File: config.mk
export PLATFORM = ihp-sg13g2
export DESIGN_NAME = glb_rx_ppe_sync_ctrl
export DESIGN_NICKNAME = d
export VERILOG_FILES = /design/src/rtl/glb_sync_pkg.sv /design/src/rtl/glb_sync_tmr.sv /design/src/rtl/glb_rx_ppe_sync_ctrl.sv
export SDC_FILE = /design/constraint.sdc
export NUM_CORES = 1
export LEC_CHECK = 0
export ABC_AREA = 1
export BUFFER_PORTS_ARGS = -buffer_cell sg13g2_buf_2
export CAP_MARGIN = 5
export CORE_ASPECT_RATIO = 0.75
export CORE_MARGIN = 25
export CORE_UTILIZATION = 62
export DETAILED_ROUTE_END_ITERATION = 10
export PLACE_DENSITY = 0.87
export SKIP_CTS_REPAIR_TIMING = 1
export SLEW_MARGIN = 40
export SYNTH_ARGS = -nofsm -noshare
export SYNTH_HDL_FRONTEND = slang
export SYNTH_SLANG_ARGS = --single-unit
File: constraint.sdc
create_clock -name cclk -period 4.9 [get_ports cclk]
set_clock_uncertainty 0.15 [all_clocks]
set_input_delay 0.98 -clock cclk [delete_from_list [all_inputs] [get_ports cclk]]
set_output_delay 0.98 -clock cclk [all_outputs]
set_load 0.05 [all_outputs]
File: src/rtl/glb_sync_pkg.sv
// Shared types and default sizing for the global-side PPE sync sequencer.
package glb_sync_pkg;

    localparam int N_PPE_DEF = 4;
    localparam int TMR_W_DEF = 16;

    typedef enum logic [1:0] {
        IDLE    = 2'd0,
        SYNC    = 2'd1,
        RELEASE = 2'd2,
        DONE    = 2'd3
    } glb_sync_state_t;

endpackage

File: src/rtl/glb_sync_tmr.sv
// Saturating phase timer; expiry fires when the count reaches limit-1 and is
// suppressed entirely when the limit is zero.
module glb_sync_tmr
    import glb_sync_pkg::*;
#(
    parameter int TMR_W = TMR_W_DEF
) (
    input  logic             clk_i,
    input  logic             rst_i,
    input  logic             clr_i,
    input  logic             inc_i,
    input  logic [TMR_W-1:0] limit_i,
    output logic             expired_o
);

    logic [TMR_W-1:0] cnt_q;

    always_ff @(posedge clk_i) begin
        if (rst_i || clr_i) begin
            cnt_q <= '0;
        end else if (inc_i && (cnt_q != {TMR_W{1'b1}})) begin
            cnt_q <= cnt_q + TMR_W'(1);
        end
    end

    assign expired_o = (limit_i != '0) && (cnt_q == (limit_i - TMR_W'(1)));

endmodule

File: src/rtl/glb_rx_ppe_sync_ctrl.sv
// Global-side four-phase sync sequencer: raises glb_sync to the enabled PPEs,
// collects their acks, releases, waits for the acks to drop and reports.
//
// state   | meaning
// IDLE    | ready for a request
// SYNC    | glb_sync high, collecting acks
// RELEASE | glb_sync low, waiting for all acks to drop
// DONE    | one-cycle completion report
module glb_rx_ppe_sync_ctrl
    import glb_sync_pkg::*;
#(
    parameter int N_PPE = N_PPE_DEF,
    parameter int TMR_W = TMR_W_DEF
) (
    input  logic             cclk,
    input  logic             rst,
    input  logic [N_PPE-1:0] cfg_ppe_en,
    input  logic [TMR_W-1:0] cfg_timeout,
    input  logic             req_valid,
    output logic             req_ready,
    output logic             busy,
    output logic             done,
    output logic             err_timeout,
    output logic [N_PPE-1:0] err_mask,
    output logic [N_PPE-1:0] glb_sync,
    input  logic [N_PPE-1:0] glb_ack
);

    glb_sync_state_t  state_q;
    logic [N_PPE-1:0] snap_q;
    logic [N_PPE-1:0] ack_seen_q;
    logic [N_PPE-1:0] sync_q;
    logic [N_PPE-1:0] err_mask_q;
    logic             ready_q;
    logic             busy_q;
    logic             done_q;
    logic             err_to_q;
    logic             err_flag_q;

    logic [N_PPE-1:0] acks_now;
    logic             all_seen;
    logic             tmr_inc;
    logic             tmr_clr;
    logic             tmr_exp;

    always_comb begin
        acks_now = glb_ack & snap_q;
        all_seen = ((ack_seen_q | acks_now) == snap_q);
        tmr_inc  = (state_q == SYNC) || (state_q == RELEASE);
        tmr_clr  = (state_q == IDLE) || ((state_q == SYNC) && (all_seen || tmr_exp));
    end

    glb_sync_tmr #(.TMR_W(TMR_W)) u_tmr (
        .clk_i     (cclk),
        .rst_i     (rst),
        .clr_i     (tmr_clr),
        .inc_i     (tmr_inc),
        .limit_i   (cfg_timeout),
        .expired_o (tmr_exp)
    );

    always_ff @(posedge cclk) begin
        if (rst) begin
            state_q    <= IDLE;
            snap_q     <= '0;
            ack_seen_q <= '0;
            sync_q     <= '0;
            err_mask_q <= '0;
            ready_q    <= 1'b1;
            busy_q     <= 1'b0;
            done_q     <= 1'b0;
            err_to_q   <= 1'b0;
            err_flag_q <= 1'b0;
        end else begin
            done_q   <= 1'b0;
            err_to_q <= 1'b0;
            case (state_q)
                IDLE: begin
                    if (req_valid) begin
                        snap_q     <= cfg_ppe_en;
                        ack_seen_q <= '0;
                        err_mask_q <= '0;
                        err_flag_q <= 1'b0;
                        ready_q    <= 1'b0;
                        busy_q     <= 1'b1;
                        if (cfg_ppe_en == '0) begin
                            state_q <= DONE;
                            done_q  <= 1'b1;
                        end else begin
                            state_q <= SYNC;
                            sync_q  <= cfg_ppe_en;
                        end
                    end
                end
                SYNC: begin
                    ack_seen_q <= ack_seen_q | acks_now;
                    // Completion is checked first so a same-cycle timeout is not an error.
                    if (all_seen) begin
                        state_q <= RELEASE;
                        sync_q  <= '0;
                    end else if (tmr_exp) begin
                        err_mask_q <= snap_q & ~(ack_seen_q | glb_ack);
                        err_flag_q <= 1'b1;
                        state_q    <= RELEASE;
                        sync_q     <= '0;
                    end
                end
                RELEASE: begin
                    if (acks_now == '0) begin
                        state_q  <= DONE;
                        done_q   <= 1'b1;
                        err_to_q <= err_flag_q;
                    end else if (tmr_exp) begin
                        err_mask_q <= err_mask_q | acks_now;
                        err_flag_q <= 1'b1;
                        state_q    <= DONE;
                        done_q     <= 1'b1;
                        err_to_q   <= 1'b1;
                    end
                end
                DONE: begin
                    state_q    <= IDLE;
                    ready_q    <= 1'b1;
                    busy_q     <= 1'b0;
                    err_flag_q <= 1'b0;
                end
                default: begin
                    state_q <= IDLE;
                    ready_q <= 1'b1;
                    busy_q  <= 1'b0;
                    sync_q  <= '0;
                end
            endcase
        end
    end

    assign req_ready   = ready_q;
    assign busy        = busy_q;
    assign done        = done_q;
    assign err_timeout = err_to_q;
    assign err_mask    = err_mask_q;
    assign glb_sync    = sync_q;

endmodule

File: ihp-sg13g2_excerpts/config.mk
# Some lines of ihp-sg13g2/config.mk
# The design's config.mk overrides what is set with ?=.
export DONT_USE_CELLS += \
sg13g2_lgcp_1 \
sg13g2_sighold \
sg13g2_slgcp_1 \
sg13g2_dfrbp_2
export CORE_MARGIN ?= 17.5
export PLACE_DENSITY ?= 0.65
export MIN_ROUTING_LAYER    ?= Metal2
export MAX_ROUTING_LAYER    ?= Metal5
File: ihp-sg13g2_excerpts/tech.lef
# Some lines of ihp-sg13g2/lef/sg13g2_tech.lef
LAYER Metal2
  TYPE ROUTING ;
  DIRECTION VERTICAL ;
  PITCH 0.48 ;
  WIDTH 0.20 ;
END Metal2
LAYER Metal3
  TYPE ROUTING ;
  DIRECTION HORIZONTAL ;
  PITCH 0.42 ;
  WIDTH 0.20 ;
END Metal3
LAYER Metal4
  TYPE ROUTING ;
  DIRECTION VERTICAL ;
  PITCH 0.48 ;
  WIDTH 0.20 ;
END Metal4
LAYER Metal5
  TYPE ROUTING ;
  DIRECTION HORIZONTAL ;
  PITCH 0.42 ;
  WIDTH 0.20 ;
END Metal5
# Some lines of ihp-sg13g2/lef/sg13g2_stdcell.lef
SITE CoreSite
  CLASS CORE ;
  SIZE 0.48 BY 3.78 ;
END CoreSite
File: ihp-sg13g2_excerpts/setRC.tcl
# Some lines of ihp-sg13g2/setRC.tcl
# kohm/um and pF/um, for estimates until the routed wires are extracted.
set_layer_rc -layer Metal2 -resistance 2.53519E-03 -capacitance 1.69121E-04
set_layer_rc -layer Metal3 -resistance 1.54329E-03 -capacitance 1.82832E-04
set_layer_rc -layer Metal4 -resistance 6.31424E-04 -capacitance 1.66454E-04
set_layer_rc -layer Metal5 -resistance 6.84051E-04 -capacitance 8.57431E-05
set_wire_rc -signal -resistance 2.07259E-03 -capacitance 1.73072E-04
set_wire_rc -clock -resistance 2.48603E-03 -capacitance 1.44812E-04
File: ihp-sg13g2_excerpts/cells.lib
/* Parts of the Liberty data used for synthesis and timing (excerpt, values as in the source). It
   holds, for a selection of cell families, the type with the most instances after synthesis. Some
   cells of the worst setup path after layout are included. Some of that path's arcs have their
   delay table, in full. Other cells, attributes and tables are omitted. */
/* ihp-sg13g2/lib/sg13g2_stdcell_typ_1p20V_25C.lib */
library (sg13g2_stdcell_typ_1p20V_25C) {
  delay_model : table_lookup;
  capacitive_load_unit (1,pf);
  leakage_power_unit : "1pW";
  time_unit : "1ns";
  voltage_unit : "1V";
  nom_temperature : 25;
  nom_voltage : 1.2;
  operating_conditions (sg13g2_stdcell_typ_1p20V_25C) {
    process : 1;
    temperature : 25;
    voltage : 1.2;
  }
  lu_table_template (TIMING_DELAY_7x7ds1) {
    variable_1 : input_net_transition;
    variable_2 : total_output_net_capacitance;
  }
  cell (sg13g2_buf_1) {
    area : 7.2576;
    pin (X) {
      direction : "output";
      function : "A";
      timing () {
        related_pin : "A";
        timing_sense : positive_unate;
        timing_type : combinational;
        cell_rise (TIMING_DELAY_7x7ds1) {
          index_1 ("0.0186, 0.0966, 0.174, 0.3294, 0.6408, 1.263, 2.5074");
          index_2 ("0.001, 0.0234, 0.039, 0.0648, 0.108, 0.18, 0.3");
          values ( \
            "0.0497009, 0.115315, 0.158891, 0.230819, 0.350969, 0.551218, 0.884669", \
            "0.0829743, 0.149228, 0.192875, 0.26469, 0.385024, 0.585176, 0.91895", \
            "0.103788, 0.170779, 0.214343, 0.286279, 0.406452, 0.606907, 0.940268", \
            "0.132908, 0.202704, 0.246186, 0.317797, 0.437829, 0.63809, 0.971759", \
            "0.172056, 0.249008, 0.292117, 0.363637, 0.483223, 0.683356, 1.01661", \
            "0.224761, 0.315172, 0.358203, 0.429152, 0.5489, 0.747993, 1.08054", \
            "0.295565, 0.406667, 0.45348, 0.525325, 0.64542, 0.845755, 1.1786" \
          );
        }
      }
    }
    pin (A) {
      direction : "input";
      capacitance : 0.00226339;
      rise_capacitance : 0.00229273;
      fall_capacitance : 0.00223405;
    }
  }
  cell (sg13g2_dfrbpq_1) {
    area : 48.9888;
    cell_leakage_power : 510.516;
    pin (Q) {
      direction : "output";
      function : "IQ";
    }
    pin (CLK) {
      direction : "input";
      capacitance : 0.00276968;
      rise_capacitance : 0.00296935;
      fall_capacitance : 0.00253673;
    }
    pin (D) {
      direction : "input";
      capacitance : 0.00141962;
      rise_capacitance : 0.00140953;
      fall_capacitance : 0.00142972;
    }
    pin (RESET_B) {
      direction : "input";
      capacitance : 0.00508666;
      rise_capacitance : 0.00509659;
      fall_capacitance : 0.00507838;
    }
    ff (IQ,IQN) {
      clear : "RESET_B'";
      clocked_on : "CLK";
      next_state : "D";
    }
  }
  cell (sg13g2_nand2_1) {
    area : 7.2576;
    cell_leakage_power : 81.2456;
    pin (Y) {
      direction : "output";
      function : "!(A*B)";
    }
    pin (A) {
      direction : "input";
      capacitance : 0.00288593;
      rise_capacitance : 0.00292764;
      fall_capacitance : 0.00284422;
    }
    pin (B) {
      direction : "input";
      capacitance : 0.00297812;
      rise_capacitance : 0.00309603;
      fall_capacitance : 0.0028602;
    }
  }
  cell (sg13g2_nand4_1) {
    area : 10.8864;
    pin (Y) {
      direction : "output";
      function : "!(A*B*C*D)";
      timing () {
        related_pin : "A";
        timing_sense : negative_unate;
        timing_type : combinational;
        cell_fall (TIMING_DELAY_7x7ds1) {
          index_1 ("0.0186, 0.0966, 0.174, 0.3294, 0.6408, 1.263, 2.5074");
          index_2 ("0.001, 0.0234, 0.039, 0.0648, 0.108, 0.18, 0.3");
          values ( \
            "0.0571422, 0.23621, 0.358715, 0.560983, 0.899797, 1.46363, 2.40448", \
            "0.0832838, 0.269501, 0.392465, 0.595222, 0.934148, 1.49842, 2.43911", \
            "0.101703, 0.302745, 0.426483, 0.629321, 0.968394, 1.53301, 2.47339", \
            "0.128065, 0.362824, 0.492718, 0.69756, 1.03638, 1.60097, 2.54196", \
            "0.166688, 0.458366, 0.607765, 0.829731, 1.17673, 1.74079, 2.68016", \
            "0.222943, 0.598115, 0.783269, 1.04512, 1.43144, 2.02012, 2.9652", \
            "0.306275, 0.798252, 1.03454, 1.36326, 1.83016, 2.50546, 3.51282" \
          );
        }
      }
    }
    pin (A) {
      direction : "input";
      capacitance : 0.00287103;
      rise_capacitance : 0.00290247;
      fall_capacitance : 0.00283958;
    }
    pin (B) {
      direction : "input";
      capacitance : 0.00301034;
      rise_capacitance : 0.00310698;
      fall_capacitance : 0.00291369;
    }
    pin (C) {
      direction : "input";
      capacitance : 0.00302907;
      rise_capacitance : 0.00313842;
      fall_capacitance : 0.00291972;
    }
    pin (D) {
      direction : "input";
      capacitance : 0.00299934;
      rise_capacitance : 0.00312127;
      fall_capacitance : 0.00287742;
    }
  }
  cell (sg13g2_nor2_1) {
    area : 7.2576;
    cell_leakage_power : 82.9235;
    pin (Y) {
      direction : "output";
      function : "!(A+B)";
    }
    pin (A) {
      direction : "input";
      capacitance : 0.00304068;
      rise_capacitance : 0.00301218;
      fall_capacitance : 0.00306918;
    }
    pin (B) {
      direction : "input";
      capacitance : 0.00291906;
      rise_capacitance : 0.00299277;
      fall_capacitance : 0.00284534;
    }
  }
  cell (sg13g2_nor3_2) {
    area : 16.3296;
    pin (Y) {
      direction : "output";
      function : "!(A+B+C)";
      timing () {
        related_pin : "C";
        timing_sense : negative_unate;
        timing_type : combinational;
        cell_rise (TIMING_DELAY_7x7ds1) {
          index_1 ("0.0186, 0.0966, 0.174, 0.3294, 0.6408, 1.263, 2.5074");
          index_2 ("0.001, 0.0468, 0.078, 0.1296, 0.216, 0.36, 0.6");
          values ( \
            "0.0462979, 0.253526, 0.390759, 0.617562, 0.997037, 1.62928, 2.68308", \
            "0.0695274, 0.282839, 0.420789, 0.648393, 1.02916, 1.66096, 2.71514", \
            "0.0837911, 0.313448, 0.451341, 0.678827, 1.05892, 1.69223, 2.74592", \
            "0.103388, 0.372808, 0.514885, 0.74282, 1.1224, 1.75539, 2.80949", \
            "0.131708, 0.469908, 0.631673, 0.872589, 1.25616, 1.88833, 2.94145", \
            "0.171893, 0.606864, 0.806901, 1.08925, 1.50625, 2.1514, 3.20189", \
            "0.229713, 0.794729, 1.05377, 1.40776, 1.91268, 2.63493, 3.73142" \
          );
        }
      }
    }
    pin (A) {
      direction : "input";
      capacitance : 0.00575969;
      rise_capacitance : 0.00569391;
      fall_capacitance : 0.00582547;
    }
    pin (B) {
      direction : "input";
      capacitance : 0.0057518;
      rise_capacitance : 0.00575015;
      fall_capacitance : 0.00575344;
    }
    pin (C) {
      direction : "input";
      capacitance : 0.00557185;
      rise_capacitance : 0.00574315;
      fall_capacitance : 0.00540054;
    }
  }
}
---- Use of the excerpt's cells after synthesis ----
cells by type
  cell type                      number  area of all instances (um2)
  nand2_1                        73      529.8
  nor2_1                         42      304.8
  dfrbpq_1                       39      1910.6
  nor3_2                         6       98.0
  nand4_1                        4       43.5
  buf_1                          3       21.8
  types not in the excerpt (23)  175     1645.4
  total                          342     4553.9

---- Worst setup path after layout, arc by arc ----
With extracted wires. A load is pins plus wire; the timer also models wire resistance, so a delay can differ from the table's value at that load.
start of the path
  kind .................................... input -> register
  arrival at the input port ............... 0.9800 ns
arc by arc
  cell type  pins     transitions   wire delay to the input (ns)  slew at the input (ns)  load (pF)  arc delay (ns)
  buf_2      A -> X   fall -> fall  0.0001                        0.0002                  0.0162     0.0728
  nor2_2     A -> Y   fall -> rise  0.0001                        0.0362                  0.0124     0.0796
  nand4_1    A -> Y   rise -> fall  0.0001                        0.0692                  0.0148     0.1868
  nor3_2     C -> Y   fall -> rise  0.0002                        0.1924                  0.0265     0.2162
  nand4_1    A -> Y   rise -> fall  0.0006                        0.2110                  0.0152     0.2404
  nor3_2     C -> Y   fall -> rise  0.0001                        0.2197                  0.0269     0.2259
  nand2_2    A -> Y   rise -> fall  0.0004                        0.2179                  0.0114     0.1005
  nand3_1    C -> Y   fall -> rise  0.0001                        0.0744                  0.0034     0.0612
  nand2_1    B -> Y   rise -> fall  0.0000                        0.0443                  0.0063     0.0661
  nor3_1     B -> Y   fall -> rise  0.0001                        0.0488                  0.0104     0.1649
  nand2_2    A -> Y   rise -> fall  0.0002                        0.1648                  0.0283     0.1439
  nand2_2    A -> Y   fall -> rise  0.0003                        0.1180                  0.0074     0.0550
  a21o_2     A1 -> X  rise -> rise  0.0000                        0.0428                  0.0090     0.1115
  buf_1      A -> X   rise -> rise  0.0000                        0.0366                  0.0483     0.1924
  buf_1      A -> X   rise -> rise  0.0005                        0.2012                  0.0480     0.2445
  nor3_1     C -> Y   rise -> fall  0.0009                        0.2005                  0.0035     0.0737
end of the path
  arrival time ............................ 3.2192 ns
  data required time ...................... 4.8519 ns
  setup slack ............................. 1.6327 ns

==> out/metrics.cfg <==
[outcome]
outcome = complete, no violations

[drt]
wl_per_cell_um = 18.7
drt-total-wl_um = 8050
drt.antenna.violating_nets = 0
vias = 2291
drc = 0
drtIter0Drc = 115
avgViaCountPerCell = 5.33
dr.pass1.iters = 4

[critical_path]
crit_slowest_cell = nand4_1
crit_path_start_kind = input port
critPathTopFamily = simple AND/OR/NAND/NOR gates
cp_data_arrival_time_ns = 3.22
worstSetupPathType = input port to flip-flop
slowest_delay_ns = 0.24
cpMostUsedCell = nand2_2
crit_buf_inv = 3
required_ns = 4.85
critPathCaptureType = flip-flop
path_cells = buf_2 -> nor2_2 -> nand4_1 -> nor3_2 -> nand4_1 -> nor3_2 -> nand2_2 -> nand3_1 -> nand2_1 -> nor3_1 -> nand2_2 -> nand2_2 -> a21o_2 -> buf_1 -> buf_1 -> nor3_1
worstPathMaxFanout = 8

[pwr]
cellLeakagePower_nw = 135
powerDensity_mw_per_mm2 = 141
ir_drop_uv = 1970
total_power_w = 0.000744

[floorplan]
die_w_um = 149
start_util_pct = 64.4
coreArea_mm2 = 0.00707
tap_cells = 0
fp.dieH_um = 124
core.rowCount = 19
dieArea_mm2 = 0.0185
ios = 39

[place]
numPlacedInstances = 420
dp_hpwl_um = 6840
globalplace.congestion = 0.495
portBuffers = 38
placed_area_mm2 = 0.00513

[yosys]
synth_comb_area_leader = simple AND/OR/NAND/NOR gates
syn_area_per_cell_um2 = 13.3
synth_area_leaders = dfrbpq_1 (42%), nand2_1 (12%), nor2_1 (6.7%)
synth-simple-area-share_pct = 38.4
synth_xor_area_share_pct = 4.46
ys.warnings.count = 1
synth_cells = 342
synth_area_leader_cell = dfrbpq_1
synth_top_area_share_pct = 42.0
synth_mux_area_share_pct = 0
ys_ff_latch = 39
seq_area_frac_synth_pct = 42.0
synth_compound_area_share_pct = 8.20
syn_area_mm2 = 0.00455
synth_cell_type_count = 29

[clocking]
clockBufferDepth = 2
cts_tree = built
root_buffer = buf_4
path_clk_slew_ns = 0.04
cts.sinks = 39
insertion_delay_ns = 0.23
cts_inserted_buffers = 9
cts_htree_levels = 3

[timing]
slew_headroom_pct = 87.3
post-route-period-util_pct = 66.7
finalSetupViolations = 0
slew_viol_final = 0
hold_viol = 0
drv_fanout = 0
rsz0062_at_grt = false
clock.fmax_mhz = 306
tns_ns = 0
tightestPinTransition_ns = 0.318
finalCriticalPeriod_ns = 3.27

[finish]
drive_gt1_share_pct = 17.0
area_growth_pct = 15.7
n_antenna_cell = 0
nFillCells = 340
nNetsFinal = 458
final_common_cell = nand2_1
postLayoutCellArea_mm2 = 0.00527
final_core_util_pct = 74.6
final_cell_mix = nand2_1 (73), nor2_1 (42), inv_1 (40)
fin_cells = 430

[grt]
grt_pass1_vias = 2329
grt-ovfl-total = 0
grt_max_degree = 9
grt_pass1_wl_um = 13200
grtUsageTotal_pct = 6.19
grt_antenna_before_repair = 0

[run]
maxCapViolCount = 0

[worst_hold_path]
hp-class = flip-flop to flip-flop

## metrics by stage
| stage | setup WS, ns | hold slack, ns |
|---|---|---|
| CTS | 1.59 | 0.157 |
| global placement | 1.54 | 0.140 |
| global route | 1.38 | 0.174 |
| detailed placement | 1.35 | 0.144 |
| finish | 1.63 | 0.153 |
| floorplan | 2.09 | 0.131 |
## cell type report
cell class / instances / area [um^2] / area share, %
inverters: 40 / 220 / 4.17
tie cells: 39 / 283 / 5.37
clock buffers: 9 / 131 / 2.48
repair buffers: 45 / 396 / 7.50
clock inverters: 1 / 5.44 / 0.103
multi-input cells: 257 / 2330 / 44.1
flip-flops and latches: 39 / 1910 / 36.2
## synthesized netlist by cell type
| library cell | count |
|---|---|
| a21o_1 | 1 |
| nand2b_2 | 1 |
| a22oi_1 | 6 |
| nand2_2 | 8 |
| tiehi | 1 |
| xor2_1 | 1 |
| nand3b_1 | 2 |
| inv_2 | 1 |
| nor4_1 | 2 |
| nand4_1 | 4 |
| o21ai_1 | 5 |
| dfrbpq_1 | 39 |
| nor3_2 | 6 |
| buf_8 | 1 |
| nor2b_1 | 8 |
| xnor2_1 | 13 |
| nor3_1 | 16 |
| nor2_2 | 6 |
| nand2b_1 | 11 |
| buf_1 | 3 |
| nor2b_2 | 3 |
| a21oi_1 | 26 |
| nand3_1 | 21 |
| buf_16 | 1 |
| nand2_1 | 73 |
| a21o_2 | 1 |
| inv_1 | 39 |
| and3_1 | 1 |
| nor2_1 | 42 |
## cells by family (layout without fill, tap and decap cells)
logic type / after synthesis / after routing
compound gates: 39 / 39
xor+xnor: 14 / 14
buf+inv: 45 / 95
flops: 39 / 39
other cells: 1 / 39
simple gates: 204 / 204
## path summary, 6_finish.rpt
kind	slack [ns]	cells past startpoint	to	from
setup reg to reg	2.50	20	u_tmr.cnt_q[3]	u_tmr.cnt_q[0]
setup / recovery	1.63	16	u_tmr.cnt_q[1]	cfg_timeout[0]
hold / removal	0.15	2	glb_sync[3]	glb_sync[3]
hold reg to reg	0.15	2	glb_sync[3]	glb_sync[3]
## state kept, by name (all words and copies together), names as in the netlist
register	flops
glb_sync	4
u_tmr.cnt_q	16
state_q	2
err_timeout	1
err_mask	4
ack_seen_q	4
req_ready	1
snap_q	4
done	1
err_flag_q	1
busy	1
## layer usage
layer | track usage [%] | wire length [um] | vias up
Metal3 | 10.6 | 3680 | 57
Metal2 | 14.4 | 4100 | 965
Metal5 | 0 | 9 | -
Metal4 | 0.122 | 255 | 2
Metal1 | - | - | 1267
## worst register-to-register path, delay by kind of cell, from the launching register on
family / cells / stage delay [ns]
DFF: 1 / 0.23
buffers and inverters: 2 / 0.15
AOI/OAI and AO/OA: 2 / 0.13
and+or+nand+nor: 16 / 1.64
## where the power goes
| part | total, W | switching [W] | internal [W] |
|---|---|---|---|
| clock | 0.000135 | 0.0000672 | 0.0000678 |
| combinational | 0.000146 | 0.000102 | 0.0000440 |
| sequential | 0.000463 | 0.00000822 | 0.000455 |
(Power assumes the default switching activity.)
